==> src/rtl/sys_defs.sv <==
// Shared system type definitions used by the writeback path.
// Provides the execute-stage result packet, the CDB broadcast record and
// the machine word / instruction types.
package sys_defs;

  localparam int unsigned XLEN_W    = 32;
  localparam int unsigned ROB_TAG_W = 5;

  typedef logic [XLEN_W-1:0] XLEN;
  typedef logic [31:0]       INST;

  // Result produced by a functional unit at the end of execute.
  typedef struct packed {
    logic                 valid;
    XLEN                  value;
    logic [ROB_TAG_W-1:0] rob_tag;
    INST                  inst;
    XLEN                  NPC;
  } EX_WR_PACKET;

  // One common-data-bus broadcast channel.
  typedef struct packed {
    logic                 valid;
    XLEN                  value;
    logic [ROB_TAG_W-1:0] rob_tag;
  } CDB_DATA;

endpackage

==> src/rtl/wb_arbiter_pkg.sv <==
// Helpers shared by the writeback arbiter and its grant logic.
package wb_arbiter_pkg;

  // Round-robin pointer width; at least one bit so a single-FU build still
  // has a legal vector.
  function automatic int unsigned ptr_width(input int unsigned n);
    return (n > 1) ? $clog2(n) : 1;
  endfunction

endpackage

==> src/rtl/rr_multi_grant.sv <==
// Multi-grant round-robin selector (pure combinational).
// Scans requesters starting at ptr, wrapping modulo FU_NUM, and grants up to
// CDB_NUM of them in scan order.
// Ports:
//   req      - per-FU request (held entries)
//   ptr      - scan start index
//   flush    - suppress all grants, pointer holds
//   grant    - per-FU grant vector
//   ch_idx   - FU index driving each channel
//   ch_valid - channel carries a grant
//   next_ptr - one past the last granted FU, or ptr when nothing is granted
module rr_multi_grant
  import wb_arbiter_pkg::*;
#(
  parameter int unsigned FU_NUM  = 4,
  parameter int unsigned CDB_NUM = 2,
  parameter int unsigned PTR_W   = ptr_width(FU_NUM)
) (
  input  logic [FU_NUM-1:0]  req,
  input  logic [PTR_W-1:0]   ptr,
  input  logic               flush,
  output logic [FU_NUM-1:0]  grant,
  output logic [PTR_W-1:0]   ch_idx [CDB_NUM],
  output logic [CDB_NUM-1:0] ch_valid,
  output logic [PTR_W-1:0]   next_ptr
);

  always_comb begin
    int unsigned pos;
    int unsigned n_grant;
    int unsigned last;
    logic [PTR_W-1:0] pos_idx;

    grant    = '0;
    ch_valid = '0;
    for (int unsigned k = 0; k < CDB_NUM; k++) begin
      ch_idx[k] = '0;
    end
    pos      = 0;
    pos_idx  = '0;
    n_grant  = 0;
    last     = 0;

    for (int unsigned off = 0; off < FU_NUM; off++) begin
      // Modulo wrap by subtraction: FU_NUM need not be a power of two.
      pos = 32'(ptr) + off;
      if (pos >= FU_NUM) begin
        pos = pos - FU_NUM;
      end
      pos_idx = pos[PTR_W-1:0];
      if (!flush && req[pos_idx] && (n_grant < CDB_NUM)) begin
        grant[pos_idx]    = 1'b1;
        ch_idx[n_grant]   = pos_idx;
        ch_valid[n_grant] = 1'b1;
        n_grant           = n_grant + 1;
        last              = pos;
      end
    end

    next_ptr = ptr;
    if (n_grant != 0) begin
      next_ptr = ((last + 1) >= FU_NUM) ? '0 : PTR_W'(last + 1);
    end
  end

endmodule

==> src/rtl/wb_arbiter.sv <==
// Writeback arbiter: buffers one result per functional unit and broadcasts
// up to CDB_NUM of them per cycle on the common data bus, round-robin.
// Results are only broadcast from the holding registers, so every result
// spends at least one cycle buffered.
// Ports:
//   clock, reset  - rising-edge clock, asynchronous active-high reset
//   flush         - squash buffered results and incoming packets
//   ex_packet_in  - per-FU result packet
//   ex_ready      - per-FU accept (depends only on state and flush)
//   cdb           - broadcast channels, unused channels zeroed
//   wr_inst       - instruction of each channel, 0 when invalid
//   wr_NPC        - NPC of each channel, 0 when invalid
// CDB_NUM must lie in 1..FU_NUM.
module wb_arbiter
  import sys_defs::*;
  import wb_arbiter_pkg::*;
#(
  parameter int unsigned FU_NUM  = 4,
  parameter int unsigned CDB_NUM = 2
) (
  input  logic              clock,
  input  logic              reset,
  input  logic              flush,
  input  EX_WR_PACKET       ex_packet_in [FU_NUM],
  output logic [FU_NUM-1:0] ex_ready,
  output CDB_DATA           cdb          [CDB_NUM],
  output INST               wr_inst      [CDB_NUM],
  output XLEN               wr_NPC       [CDB_NUM]
);

  localparam int unsigned PtrW = ptr_width(FU_NUM);

  logic [FU_NUM-1:0]    held_q, held_d;
  logic [FU_NUM-1:0]    grant;
  logic [FU_NUM-1:0]    accept;
  logic [PtrW-1:0]      rr_ptr_q, rr_ptr_d;
  logic [PtrW-1:0]      ch_idx [CDB_NUM];
  logic [CDB_NUM-1:0]   ch_valid;

  // Stored packet fields; the valid bit lives in held_q.
  XLEN                  value_q [FU_NUM];
  logic [ROB_TAG_W-1:0] tag_q   [FU_NUM];
  INST                  inst_q  [FU_NUM];
  XLEN                  npc_q   [FU_NUM];

  rr_multi_grant #(
    .FU_NUM  (FU_NUM),
    .CDB_NUM (CDB_NUM),
    .PTR_W   (PtrW)
  ) u_grant (
    .req      (held_q),
    .ptr      (rr_ptr_q),
    .flush    (flush),
    .grant    (grant),
    .ch_idx   (ch_idx),
    .ch_valid (ch_valid),
    .next_ptr (rr_ptr_d)
  );

  // A slot being drained this cycle can take a new packet in the same cycle.
  always_comb begin
    ex_ready = ~held_q | grant | {FU_NUM{flush}};
  end

  always_comb begin
    accept = '0;
    for (int unsigned i = 0; i < FU_NUM; i++) begin
      accept[i] = ex_packet_in[i].valid & ex_ready[i] & ~flush;
    end
  end

  // Flush drops everything; otherwise drain granted slots, then refill.
  always_comb begin
    held_d = '0;
    if (!flush) begin
      held_d = (held_q & ~grant) | accept;
    end
  end

  always_ff @(posedge clock or posedge reset) begin
    if (reset) begin
      held_q   <= '0;
      rr_ptr_q <= '0;
    end else begin
      held_q   <= held_d;
      rr_ptr_q <= rr_ptr_d;
    end
  end

  // Payload storage needs no reset: it is only observed behind held_q.
  always_ff @(posedge clock) begin
    for (int unsigned i = 0; i < FU_NUM; i++) begin
      if (accept[i]) begin
        value_q[i] <= ex_packet_in[i].value;
        tag_q[i]   <= ex_packet_in[i].rob_tag;
        inst_q[i]  <= ex_packet_in[i].inst;
        npc_q[i]   <= ex_packet_in[i].NPC;
      end
    end
  end

  always_comb begin
    for (int unsigned k = 0; k < CDB_NUM; k++) begin
      cdb[k]     = '0;
      wr_inst[k] = '0;
      wr_NPC[k]  = '0;
      if (ch_valid[k]) begin
        cdb[k].valid   = 1'b1;
        cdb[k].value   = value_q[ch_idx[k]];
        cdb[k].rob_tag = tag_q[ch_idx[k]];
        wr_inst[k]     = inst_q[ch_idx[k]];
        wr_NPC[k]      = npc_q[ch_idx[k]];
      end
    end
  end

endmodule

==> config.mk <==
export PLATFORM = asap7
export DESIGN_NAME = wb_arbiter
export DESIGN_NICKNAME = d
export VERILOG_FILES = /design/src/rtl/sys_defs.sv /design/src/rtl/wb_arbiter_pkg.sv /design/src/rtl/rr_multi_grant.sv /design/src/rtl/wb_arbiter.sv
export SDC_FILE = /design/constraint.sdc
export NUM_CORES = 1
export LEC_CHECK = 0
export ABC_CLOCK_PERIOD_IN_PS = 576
export BUFFER_PORTS_ARGS = -buffer_cell BUFx4_ASAP7_75t_R
export CORE_ASPECT_RATIO = 1.5
export CORE_MARGIN = 3
export CORE_UTILIZATION = 45
export CORNER = TC
export DETAILED_ROUTE_END_ITERATION = 8
export PLACE_DENSITY = 0.8
export SETUP_SLACK_MARGIN = 50.0
export SYNTH_ARGS = -nofsm -noshare
export SYNTH_HDL_FRONTEND = slang
export SYNTH_SLANG_ARGS = --single-unit
==> constraint.sdc <==
# times in ps, capacitances in fF
create_clock -name clock -period 576 [get_ports clock]
set_input_delay 115.2 -clock clock [delete_from_list [all_inputs] [get_ports clock]]
set_output_delay 115.2 -clock clock [all_outputs]
set_load 1 [all_outputs]
* Yosys cells after proc, flatten, opt, wreduce, memory -nomap -nowiden *
Memories as Yosys holds them, arrays and structs flattened.
Cells that the tools add are included.

operators by class
  $add $sub $neg = 11
  $lt $le $gt $ge = 28
  muxes and demuxes = 71
  bitwise logic cells = 24
  reduce and logical (&&, ||, !) cells = 19

operators with widths
  operator                                                                        number
  32-bit two-way mux                                                              15
  32-bit by 3-bit >= comparator with 1-bit output (second input constant)         4
  32-bit by 2-bit less-than comparator with 1-bit output (second input constant)  4
  33-bit by 2-bit >= comparator with 1-bit output (second input constant)         3
  33-bit by 1-bit less-than comparator with 1-bit output (second input constant)  3
  32-bit by 1-bit adder with 32-bit output (second input constant)                3
  32-bit by 3-bit subtractor with 32-bit output (second input constant)           3
  38-bit two-way mux                                                              2
  32-bit NOT with 33-bit output                                                   2
  32-bit by 1-bit >= comparator with 1-bit output (second input constant)         2
  1-bit NOT with 33-bit output                                                    1
  4-bit two-way mux                                                               8
  32-bit nonzero test                                                             1
  4-bit bitwise OR                                                                6
  1-bit two-way mux                                                               21
  1-bit logical AND                                                               17
  2-bit two-way mux                                                               8
  4-bit bitwise mux                                                               3
  2-bit by 3-bit less-than comparator with 1-bit output (second input constant)   4
  1-bit AND                                                                       8
  1-bit binary-select mux with 2-bit select                                       4
  1-bit demux with 2-bit select                                                   4
  2-bit by 1-bit >= comparator with 1-bit output (second input constant)          4
  4-bit NOT                                                                       2
  14 further kinds                                                                21

storage, ports and cells
  bits in registers = 6
  bits in writable memories = 404
  output and inout port bits = 208
  memories kept = 4

memories
  name     depth  bits a word  rd ports  clocked after Yosys merged registers in  wr ports  line              text
  inst_q   4      32           2         0                                        4         wb_arbiter.sv:43  INST inst_q [FU_NUM];
  npc_q    4      32           2         0                                        4         wb_arbiter.sv:44  XLEN npc_q [FU_NUM];
  value_q  4      32           2         0                                        4         wb_arbiter.sv:41  XLEN value_q [FU_NUM];
  tag_q    4      5            2         0                                        4         wb_arbiter.sv:42  logic [ROB_TAG_W-1:0] tag_q [FU_NUM];

* Logic depth before layout (Yosys ltp) *
Gate-level depths: netlist of run 1.

  word-level depth = 21
  gate-level depth with buffers = 13

* Hierarchy *
A second synthesis of run 1 with hierarchy kept.

second synthesis, totals
  cells, all modules = 3085
  area total of the unflattened synthesis = 357.312 um^2

by module, submodules not included
  module          times used  cells each  area each (um^2)
  wb_arbiter      1           2981        346.377
  rr_multi_grant  1           104         10.935

* Worst setup path after synthesis of run 1 *
No wires, ideal clock.

  path kind = input -> output
  start = input port flush
  end = output port cdb[10] (netlist bit)
  arrival time = 428.3 ps
  required time = 460.8 ps
  slack = 32.5 ps
  stages on the path = 11
  path through = INVx1 > AND2x4 > AO22x1 > BUFx3 > OAI21x1 > AND2x2 > AO32x1 > AOI221x1 > BUFx6f > BUFx6f > AO32x1

RTL lines
  element             line              text
  start: declaration  wb_arbiter.sv:23  input logic flush,
  end: declaration    wb_arbiter.sv:26  output CDB_DATA cdb [CDB_NUM],

==> results of run 1 <==
power by group through the flow:
stage          Combinational (mW)  Sequential (mW)  Clock (mW)
3_3_place_gp                 4.12             1.44           0
5_1_grt                      5.21             1.43       0.652
6_report                     5.05             1.42       0.628
2_1_floorplan                2.74             1.40           0
3_5_place_dp                 4.16             1.44           0
4_1_cts                      4.40             1.42       0.629
registers in the layout, indices dropped and copies added, names as in the netlist:
signal and cells:
rr_ptr_q 2, inst_q 128, value_q 128, held_q 4, tag_q 20, npc_q 128
cells by family after synthesis:
logic type      Yosys count
xor+xnor                  3
buf+inv                 287
fa+ha+maj                 1
flops                   410
simple gates            963
compound gates          961
other cells               1
metrics by stage:
step	cell area, um2	power, mW	cells	utilization [%]	setup TNS, ps
after global routing	448	7.30	3536	59.5	-21732
after global placement	407	5.56	3377	54.1	-354
final	448	7.10	3536	59.5	-18515
after CTS	424	6.45	3449	56.3	-15334
after floorplan	342	4.14	2631	-	0
after detailed placement	407	5.60	3377	54.1	-673
final cells by class:
cell class | count | share of cell area, %
clock buffer | 34 | 1.97
clock inverter | 6 | 0.111
inverter | 8 | 0.0912
multi-input combinational | 1928 | 44.4
sequential | 410 | 26.8
tap | 248 | 1.62
tie | 6 | 0.0586
timing repair buffer | 896 | 24.9
per-layer routing:
layer,global-route usage (%),vias to the layer above
M4,7.87,382
M3,23.6,3096
M2,24.5,15700
M1,-,10600
M7,0.152,-
M6,0.0109,4
M5,4.27,8
cells in the final DEF (no fill, tap or decap), types with 74 or more instances in the layout:
cell type  netlist  routed
OA21x2         307     307
NAND2x1        519     506
AOI21x1        105     105
OR3x1          107     105
NOR2x1         111     109
DFFHQNx1       404     404
AND2x2         208     184
AO221x1        203     203
AO21x1         111     109
AO32x1         105     103
BUFx4            0     480
OAI21x1        106     106
BUFx3           32      95
BUFx6f          22      74
BUFx4f          19     153
BUFx12f          9      83
worst paths after layout:
path | from | to | slack, ps
setup reg to reg | rr_ptr_q[0]$_DFFE_PP0P_ | inst_q[0][24]$_DFFE_PP_ | 55
min in group clock | ex_packet_in[305] | held_q[1]$_DFF_PP0_ | 43
setup / recovery | rr_ptr_q[0]$_DFFE_PP0P_ | wr_inst[43] | -113
hold / removal | reset | held_q[1]$_DFF_PP0_ | 30
hold reg to reg | inst_q[0][31]$_DFFE_PP_ | inst_q[0][31]$_DFFE_PP_ | 68
max in group asynchronous | reset | rr_ptr_q[0]$_DFFE_PP0P_ | 522
timing repair:
action	CTS	global route
setup endpoints to repair	208	208
pin swaps	20	54
setup buffers	24	39
cloned	8	48
resized for setup	121	330
hold endpoints to repair	0	0
cell usage after synthesis (4+ instances only):
| library cell | number |
|---|---|
| BUFx2 | 197 |
| BUFx3 | 32 |
| INVx1 | 6 |
| AO21x1 | 111 |
| OR2x2 | 4 |
| OA21x2 | 307 |
| BUFx6f | 22 |
| OR3x1 | 107 |
| DFFASRHQNx1 | 6 |
| OAI21x1 | 106 |
| AO32x1 | 105 |
| NAND2x1 | 519 |
| OA211x2 | 9 |
| AOI21x1 | 105 |
| AND3x1 | 5 |
| AO221x1 | 203 |
| BUFx4f | 19 |
| BUFx12f | 9 |
| NOR2x1 | 111 |
| DFFHQNx1 | 404 |
| AND2x2 | 208 |
| AOI22x1 | 4 |
critical path, cell delays in order, from the launching register on:
cell and delay [ps]:
DFFASRHQNx1 79, OR2x2 33, OA211x2 39, OR3x2 47
BUFx6f 25, OA21x2 18, OR3x2 44, BUFx12 36
BUFx12f 38, AO221x1 39, AOI21x1 14, BUFx4 30
==> run summary, run 1 <==
DIE WIDTH: 28.5 um
Slew HR: 37.9%
Mapped Area: 342 um2
Final GP Congestion: 0.605
minimum clock period after layout: 689 ps
Post-synth ARST share: 1.46%
Remaining Overflow, GRT: 0
Worst Path Required: 461 ps
TritonRoute pass-1 iters: 6
VDD IR max: 9.62 mV
Sw Share: 40.0%
wire per inst: 3.69 um
clk root buf: BUFx8
uppermost layer routed: M7
largest net degree at the start of global routing: 68
Initial Utilization: 45.4%
CORE AREA: 752 um2
failing checks: setup timing
Detailed Place HPWL: 9280 um
Hold Crit Class: in2async
Synth area leader: DFFHQNx1
XOR/XNOR share of the synthesized area: 0.141%
Die Ht: 39.7 um
final critical-path share of the clock period: 120%
Clock Latency Late Sink: 98 ps
Synth Register Bits: 410
unrepaired setup endpoints after global routing: true
vias in the first global route: 26100
adder-cell share of the synthesized area: 0.0384%
largest family of logic cells by synthesized area: compound AO/OA/AOI/OAI gates
M2 wire length: 3820 um
synth unique cells: 39
Critical Path Start Type: flop
Site Rows: 124
Syn-to-layout area delta: 31.0%
Pins Over Slew Limit: 0
via/cell ratio: 8.43
Clock Pin Slew Worst Setup and Hold Paths: 19 ps
crit path capture type: output port
register area share after synthesis: 35.1%
Area contributors post-synth: DFFHQNx1 34%, NAND2x1 13%, OA21x2 9.2%, AO221x1 8.7%, AND2x2 5.3%
clk buf depth: 3
simple-gate area share of the yosys netlist: 24.8%
post-synthesis compound-gate area fraction: 32.5%
final WL: 13100 um
Slew @ Worst Pin: 199 ps
ys flop type: DFFHQNx1
share of the synthesized area in the top cell type: 34.5%
Post-Place Worst Slack: -22.4 ps
area of the multi-input gates: 199 um2
Syn Area/Cell: 0.130 um2
via count: 29800
Pwr Density: 15800 nW/um2
Residual DRC: 0
Psw: 2.84 mW
r2r worst-path depth: 14
diode count: 0
clock share of power: 8.8%
PortBufs: 618
Final Hold Viols: 0
Logic pwr share: 71.1%
Max H-tree Level: 1
number of filler cells placed in the layout: 3450
GRT Util Overall: 12.3%
outcome: finished, violations left
MaxCap Viol Count: 0
Pint: 4.26 mW
# setup viols final: 207
nets: 3683
share of layout cells above drive strength 1: 45.6%
clk sinks: 410
Setup WS post-layout: -113 ps
CP Max Fanout: 35
CTS tree: built
first-pass GRT wire length: 17100 um
DIE AREA: 1130 um2
DRT iter0 DRCs: 862
worst clock skew: 10.8 ps
M4 wire len: 2640 um
Critical Path AT: 574 ps
Leakage: 437 nW
register share of total power: 20.1%
Highest Clock Rate: 1450 MHz
WHS: 30.2 ps
Detail Route Antenna Nets: 0
# hold bufs at CTS: 0
crit path kind: reg2out
Num CTS Buffers: 22
I/O pin total: 619
DR WL M3: 5850 um
Sequential cell area: 120 um2
cell count after synthesis: 2626
Yosys warning count: 1
(Power assumes the default switching activity.)
==> run 2: changes to the inputs <==
--- a/config.mk
+++ b/config.mk
@@ -14,6 +14,7 @@
 export DETAILED_ROUTE_END_ITERATION = 8
 export PLACE_DENSITY = 0.8
 export SETUP_SLACK_MARGIN = 50.0
+export SKIP_CTS_REPAIR_TIMING = 1
 export SYNTH_ARGS = -nofsm -noshare
 export SYNTH_HDL_FRONTEND = slang
 export SYNTH_SLANG_ARGS = --single-unit
==> run summary, run 2 (synthesized netlist as in run 1, its figures left out) <==
Critical Path AT: 566 ps (was 574 ps)
CP Max Fanout: 9 (was 35)
clk root buf: BUFx8 (unchanged)
register share of total power: 21.4% (was 20.1%)
DIE AREA: 1130 um2 (unchanged)
r2r worst-path depth: 14 (unchanged)
clock share of power: 9.4% (was 8.8%)
Slew HR: 33.0% (was 37.9%)
CTS tree: built (unchanged)
number of filler cells placed in the layout: 3502 (was 3450)
Critical Path Start Type: flop (unchanged)
Pint: 3.95 mW (was 4.26 mW)
Clock Latency Late Sink: 97 ps (was 98 ps)
nets: 3628 (was 3683)
Highest Clock Rate: 1470 MHz (was 1450 MHz)
# setup viols final: 207 (unchanged)
via count: 29400 (was 29800)
diode count: 0 (unchanged)
GRT Util Overall: 12.1% (was 12.3%)
I/O pin total: 619 (unchanged)
r2r endpoint: inst_q[0][17]$_DFFE_PP_ (was inst_q[0][24]$_DFFE_PP_)
outcome: finished, violations left (unchanged)
wire per inst: 3.61 um (was 3.69 um)
M4 wire len: 2540 um (was 2640 um)
Num CTS Buffers: 22 (unchanged)
vias in the first global route: 25800 (was 26100)
design area: 431 um2 (was 448 um2)
Setup WS post-layout: -105 ps (was -113 ps)
Reg-to-Reg Start: rr_ptr_q[0]$_DFFE_PP0P_ (unchanged)
M2 wire length: 3650 um (was 3820 um)
largest net degree at the start of global routing: 68 (unchanged)
first-pass GRT wire length: 16900 um (was 17100 um)
final core utilization: 57.3% (was 59.5%)
crit path capture type: output port (unchanged)
minimum clock period after layout: 681 ps (was 689 ps)
Pins Over Slew Limit: 0 (unchanged)
Psw: 2.68 mW (was 2.84 mW)
Detailed Place HPWL: 9280 um (unchanged)
CP startpoint: rr_ptr_q[0]$_DFFE_PP0P_ (unchanged)
WHS: 30.9 ps (was 30.2 ps)
Die Ht: 39.7 um (unchanged)
Logic pwr share: 69.2% (was 71.1%)
final critical-path share of the clock period: 118% (was 120%)
CORE AREA: 752 um2 (unchanged)
Site Rows: 124 (unchanged)
DR WL M3: 5600 um (was 5850 um)
clk buf depth: 3 (unchanged)
Hold Crit Class: in2async (unchanged)
PortBufs: 618 (unchanged)
via/cell ratio: 8.45 (was 8.43)
Post-DP Area: 407 um2 (unchanged)
largest registers: inst_q x128, npc_q x128, value_q x128 (unchanged)
DRT iter0 DRCs: 853 (was 862)
TritonRoute pass-1 iters: 4 (was 6)
Remaining Overflow, GRT: 0 (unchanged)
DIE WIDTH: 28.5 um (unchanged)
share of layout cells above drive strength 1: 44.5% (was 45.6%)
Final Hold Viols: 0 (unchanged)
Sw Share: 40.4% (was 40.0%)
R2R Setup Slk: 54 ps (was 55 ps)
Initial Utilization: 45.4% (unchanged)
most frequent cells in the layout: 550 x BUFx4, 509 x NAND2x1, 404 x DFFHQNx1 (was 506 x NAND2x1, 480 x BUFx4, 404 x DFFHQNx1)
failing checks: setup timing (unchanged)
uppermost layer routed: M7 (unchanged)
VDD IR max: 9.56 mV (was 9.62 mV)
MaxCap Viol Count: 0 (unchanged)
final WL: 12600 um (was 13100 um)
leading cell type in the layout, fill and taps excluded: BUFx4 (was NAND2x1)
Syn-to-layout area delta: 26.1% (was 31.0%)
Final GP Congestion: 0.605 (unchanged)
clk sinks: 410 (unchanged)
unrepaired setup endpoints after global routing: true (unchanged)
crit path kind: reg2out (unchanged)
Clock Pin Slew Worst Setup and Hold Paths: 18 ps (was 19 ps)
Max H-tree Level: 1 (unchanged)
Worst Path Required: 461 ps (about the same)
Leakage: 400 nW (was 437 nW)
Detail Route Antenna Nets: 0 (unchanged)
Slew @ Worst Pin: 214 ps (was 199 ps)
Residual DRC: 0 (unchanged)
worst clock skew: 9.76 ps (was 10.8 ps)
Pwr Density: 15400 nW/um2 (was 15800 nW/um2)
[run 2: cell types whose count changed in the layout (fill, tap and decap cells not counted), sizes merged]
cell	delta
BUF	-55
[run 2: worst max-delay path by stage]
stage | endpoint | slack (ps)
floorplan | cdb[10] | 50
global placement | cdb[18] | -15
detailed placement | cdb[19] | -22
CTS | cdb[19] | -116
global route | cdb[35] | -114
finish | cdb[29] | -105
[run 2: layout make-up]
| cell class | instances | area (um2) | share of cell area, % |
|---|---|---|---|
| Inverter | 8 | 0.408 | 0.0947 |
| Timing Repair Buffer | 841 | 96.2 | 22.3 |
| Sequential cell | 410 | 120 | 27.9 |
| Tie cell | 6 | 0.262 | 0.0609 |
| Clock buffer | 34 | 8.81 | 2.04 |
| Clock inverter | 6 | 0.496 | 0.115 |
| Multi-Input combinational cell | 1928 | 197 | 45.8 |
| Tap cell | 248 | 7.23 | 1.68 |
[run 2: per-layer routing]
| layer | vias to the layer above | global-route usage, % |
|---|---|---|
| M4 | 425 | 7.94 |
| M1 | 10500 | - |
| M6 | 4 | 0.0109 |
| M2 | 15500 | 24.2 |
| M3 | 3010 | 23.1 |
| M5 | 6 | 4.26 |
| M7 | - | 0.103 |
[run 2: power groups by stage]
stage	registers [mW]	clock network (mW)	logic (mW)
2_1_floorplan	1.40	0	2.74
3_3_place_gp	1.44	0	4.12
3_5_place_dp	1.44	0	4.16
4_1_cts	1.42	0.629	4.18
5_1_grt	1.43	0.652	4.76
6_report	1.42	0.627	4.59
[run 2: worst max-delay path: stages (launching register included)]
cell	delay [ps]
DFFASRHQNx1	77
OR2x2	33
OA211x2	39
OR3x2	47
BUFx3	26
NAND2x1	17
AO32x2	41
BUFx6f	23
NOR2x2	15
BUFx6f	25
BUFx3	35
OAI21x1	18
AO32x1	31
BUFx4	25
[run 2: metrics by stage]
step | TNS, ps | setup WS (ps) | total power, mW | instances
3_5_place_dp | -673 | -22.4 | 5.60 | 3377
2_1_floorplan | 0 | 50.4 | 4.14 | 2631
6_report | -18710 | -105 | 6.64 | 3481
4_1_cts | -20062 | -116 | 6.22 | 3417
5_1_grt | -21656 | -114 | 6.84 | 3481
3_3_place_gp | -354 | -15.3 | 5.56 | 3377
==> run 3: changes to the inputs <==
--- a/config.mk
+++ b/config.mk
@@ -9,10 +9,10 @@
 export BUFFER_PORTS_ARGS = -buffer_cell BUFx4_ASAP7_75t_R
 export CORE_ASPECT_RATIO = 1.5
 export CORE_MARGIN = 3
-export CORE_UTILIZATION = 45
+export CORE_UTILIZATION = 56
 export CORNER = TC
 export DETAILED_ROUTE_END_ITERATION = 8
-export PLACE_DENSITY = 0.8
+export PLACE_DENSITY = 0.93
 export SETUP_SLACK_MARGIN = 50.0
 export SKIP_CTS_REPAIR_TIMING = 1
 export SYNTH_ARGS = -nofsm -noshare
==> run summary, run 3 (synthesized netlist as in run 1, its figures left out) <==
outcome: finished, violations left (unchanged)
failing checks: setup timing (unchanged)
crit path capture type: output port (unchanged)
Post-DP Area: 406 um2 (was 407 um2)
Final GP Congestion: 0.609 (was 0.605)
PortBufs: 618 (unchanged)
diode count: 0 (unchanged)
CP Max Fanout: 21 (was 9)
wire per inst: 3.64 um (was 3.61 um)
Psw: 2.78 mW (was 2.68 mW)
vias in the first global route: 26000 (was 25800)
Site Rows: 111 (was 124)
CORE AREA: 604 um2 (was 752 um2)
Highest Clock Rate: 1410 MHz (was 1470 MHz)
clock share of power: 9.5% (was 9.4%)
nets: 3630 (was 3628)
largest registers: inst_q x128, npc_q x128, value_q x128 (unchanged)
MaxCap Viol Count: 0 (unchanged)
final critical-path share of the clock period: 123% (was 118%)
TritonRoute pass-1 iters: 7 (was 4)
Initial Utilization: 56.6% (was 45.4%)
Pwr Density: 15800 nW/um2 (was 15400 nW/um2)
Setup WS post-layout: -131 ps (was -105 ps)
clk sinks: 410 (unchanged)
Pins Over Slew Limit: 0 (unchanged)
Num CTS Buffers: 22 (unchanged)
DR WL M3: 5680 um (was 5600 um)
design area: 436 um2 (was 431 um2)
Slew HR: 34.8% (was 33.0%)
M2 wire length: 3270 um (was 3650 um)
CTS tree: built (unchanged)
crit path kind: reg2out (unchanged)
DRT iter0 DRCs: 921 (was 853)
Max H-tree Level: 1 (unchanged)
share of layout cells above drive strength 1: 44.6% (was 44.5%)
Final Hold Viols: 0 (unchanged)
Pint: 4.12 mW (was 3.95 mW)
M4 wire len: 2650 um (was 2540 um)
Logic pwr share: 69.8% (was 69.2%)
register share of total power: 20.6% (was 21.4%)
via count: 30000 (was 29400)
Die Ht: 36.3 um (was 39.7 um)
worst clock skew: 10.5 ps (was 9.76 ps)
Detailed Place HPWL: 8980 um (was 9280 um)
Remaining Overflow, GRT: 0 (unchanged)
via/cell ratio: 8.69 (was 8.45)
Clock Latency Late Sink: 97 ps (about the same)
Slew @ Worst Pin: 209 ps (was 214 ps)
Critical Path AT: 592 ps (was 566 ps)
I/O pin total: 619 (unchanged)
unrepaired setup endpoints after global routing: true (unchanged)
GRT Util Overall: 14.0% (was 12.1%)
first-pass GRT wire length: 16500 um (was 16900 um)
clk buf depth: 3 (unchanged)
Hold Crit Class: in2async (unchanged)
DIE WIDTH: 26.2 um (was 28.5 um)
leading cell type in the layout, fill and taps excluded: NAND2x1 (was BUFx4)
Detail Route Antenna Nets: 0 (unchanged)
Sw Share: 40.2% (was 40.4%)
Worst Path Required: 461 ps (about the same)
# setup viols final: 207 (unchanged)
Critical Path Start Type: flop (unchanged)
clk root buf: BUFx8 (unchanged)
minimum clock period after layout: 707 ps (was 681 ps)
VDD IR max: 8.26 mV (was 9.56 mV)
DIE AREA: 949 um2 (was 1130 um2)
largest net degree at the start of global routing: 62 (was 68)
Leakage: 412 nW (was 400 nW)
final WL: 12600 um (about the same)
Residual DRC: 0 (unchanged)
most frequent cells in the layout: 508 x NAND2x1, 498 x BUFx4, 404 x DFFHQNx1 (was 550 x BUFx4, 509 x NAND2x1, 404 x DFFHQNx1)
WHS: 32.6 ps (was 30.9 ps)
Syn-to-layout area delta: 27.5% (was 26.1%)
Clock Pin Slew Worst Setup and Hold Paths: 24 ps (was 18 ps)
-- run 3: cell count changes in the layout (fill, tap and decap cells not counted), sizes merged --
| cell | change |
|---|---|
| CKINVDC | +1 |
| INV | -1 |
| BUF | +2 |
-- run 3: area by class of cell --
class | instances | area [um2]
Inverter | 8 | 0.408
Multi-Input combinational cell | 1928 | 197
Timing Repair Buffer | 843 | 101
Fill cell | 2530 | 168
Clock buffer | 34 | 9.36
Tap cell | 222 | 6.47
Sequential cell | 410 | 120
Clock inverter | 6 | 0.744
Tie cell | 6 | 0.262
-- run 3: routing by layer --
layer / part of all wire [%] / up-vias / track usage (%)
M3: 45 / 3366 / 26.8
M6: 0.087 / 4 / 0
M4: 21 / 564 / 9.21
M5: 7.9 / 12 / 6.35
M2: 26 / 15600 / 26.7
M1: - / 10500 / -
M7: 0.016 / - / 0
-- run 3: path summary, 6_finish.rpt --
kind / slack [ps] / endpoint / startpoint / cells after the start
max in group asynchronous: 518 / rr_ptr_q[1]$_DFFE_PP0P_ / reset / 2
min reg2reg: 68 / npc_q[0][28]$_DFFE_PP_ / npc_q[0][28]$_DFFE_PP_ / 2
max: -131 / cdb[73] / rr_ptr_q[0]$_DFFE_PP0P_ / 15
min: 33 / held_q[3]$_DFF_PP0_ / reset / 2
max reg2reg: 36 / inst_q[2][7]$_DFFE_PP_ / rr_ptr_q[0]$_DFFE_PP0P_ / 15
min in group clock: 43 / held_q[1]$_DFF_PP0_ / ex_packet_in[305] / 3
-- run 3: power by group through the flow --
stage | clock network, mW | registers, mW | logic, mW
6_report | 0.657 | 1.42 | 4.82
3_3_place_gp | 0 | 1.44 | 4.12
4_1_cts | 0.653 | 1.42 | 4.19
5_1_grt | 0.677 | 1.43 | 4.96
3_5_place_dp | 0 | 1.44 | 4.16
2_1_floorplan | 0 | 1.40 | 2.74
-- run 3: worst max-delay path: stages, from the launching register on --
cell and delay [ps]:
DFFASRHQNx1 75, BUFx3 30, OR2x2 25, OA211x2 40
OR3x2 45, BUFx6f 23, OA21x2 28, BUFx6f 21
NAND3x2 16, OAI22x1 20, BUFx6f 25, BUFx12f 20
BUFx12f 19, AO221x1 43, AOI21x1 13, BUFx4 33
-- run 3: per-stage QoR --
stage / utilization, % / std cells / setup slack (ps) / TNS [ps] / power, mW
after floorplan: - / 2631 / 50.4 / 0 / 4.14
after global placement: 67.3 / 3342 / -18.5 / -350 / 5.55
after detailed placement: 67.3 / 3342 / -29.2 / -899 / 5.61
after CTS: 69.0 / 3382 / -139 / -21992 / 6.26
after global routing: 72.2 / 3457 / -136 / -25106 / 7.07
final: 72.2 / 3457 / -131 / -23338 / 6.90
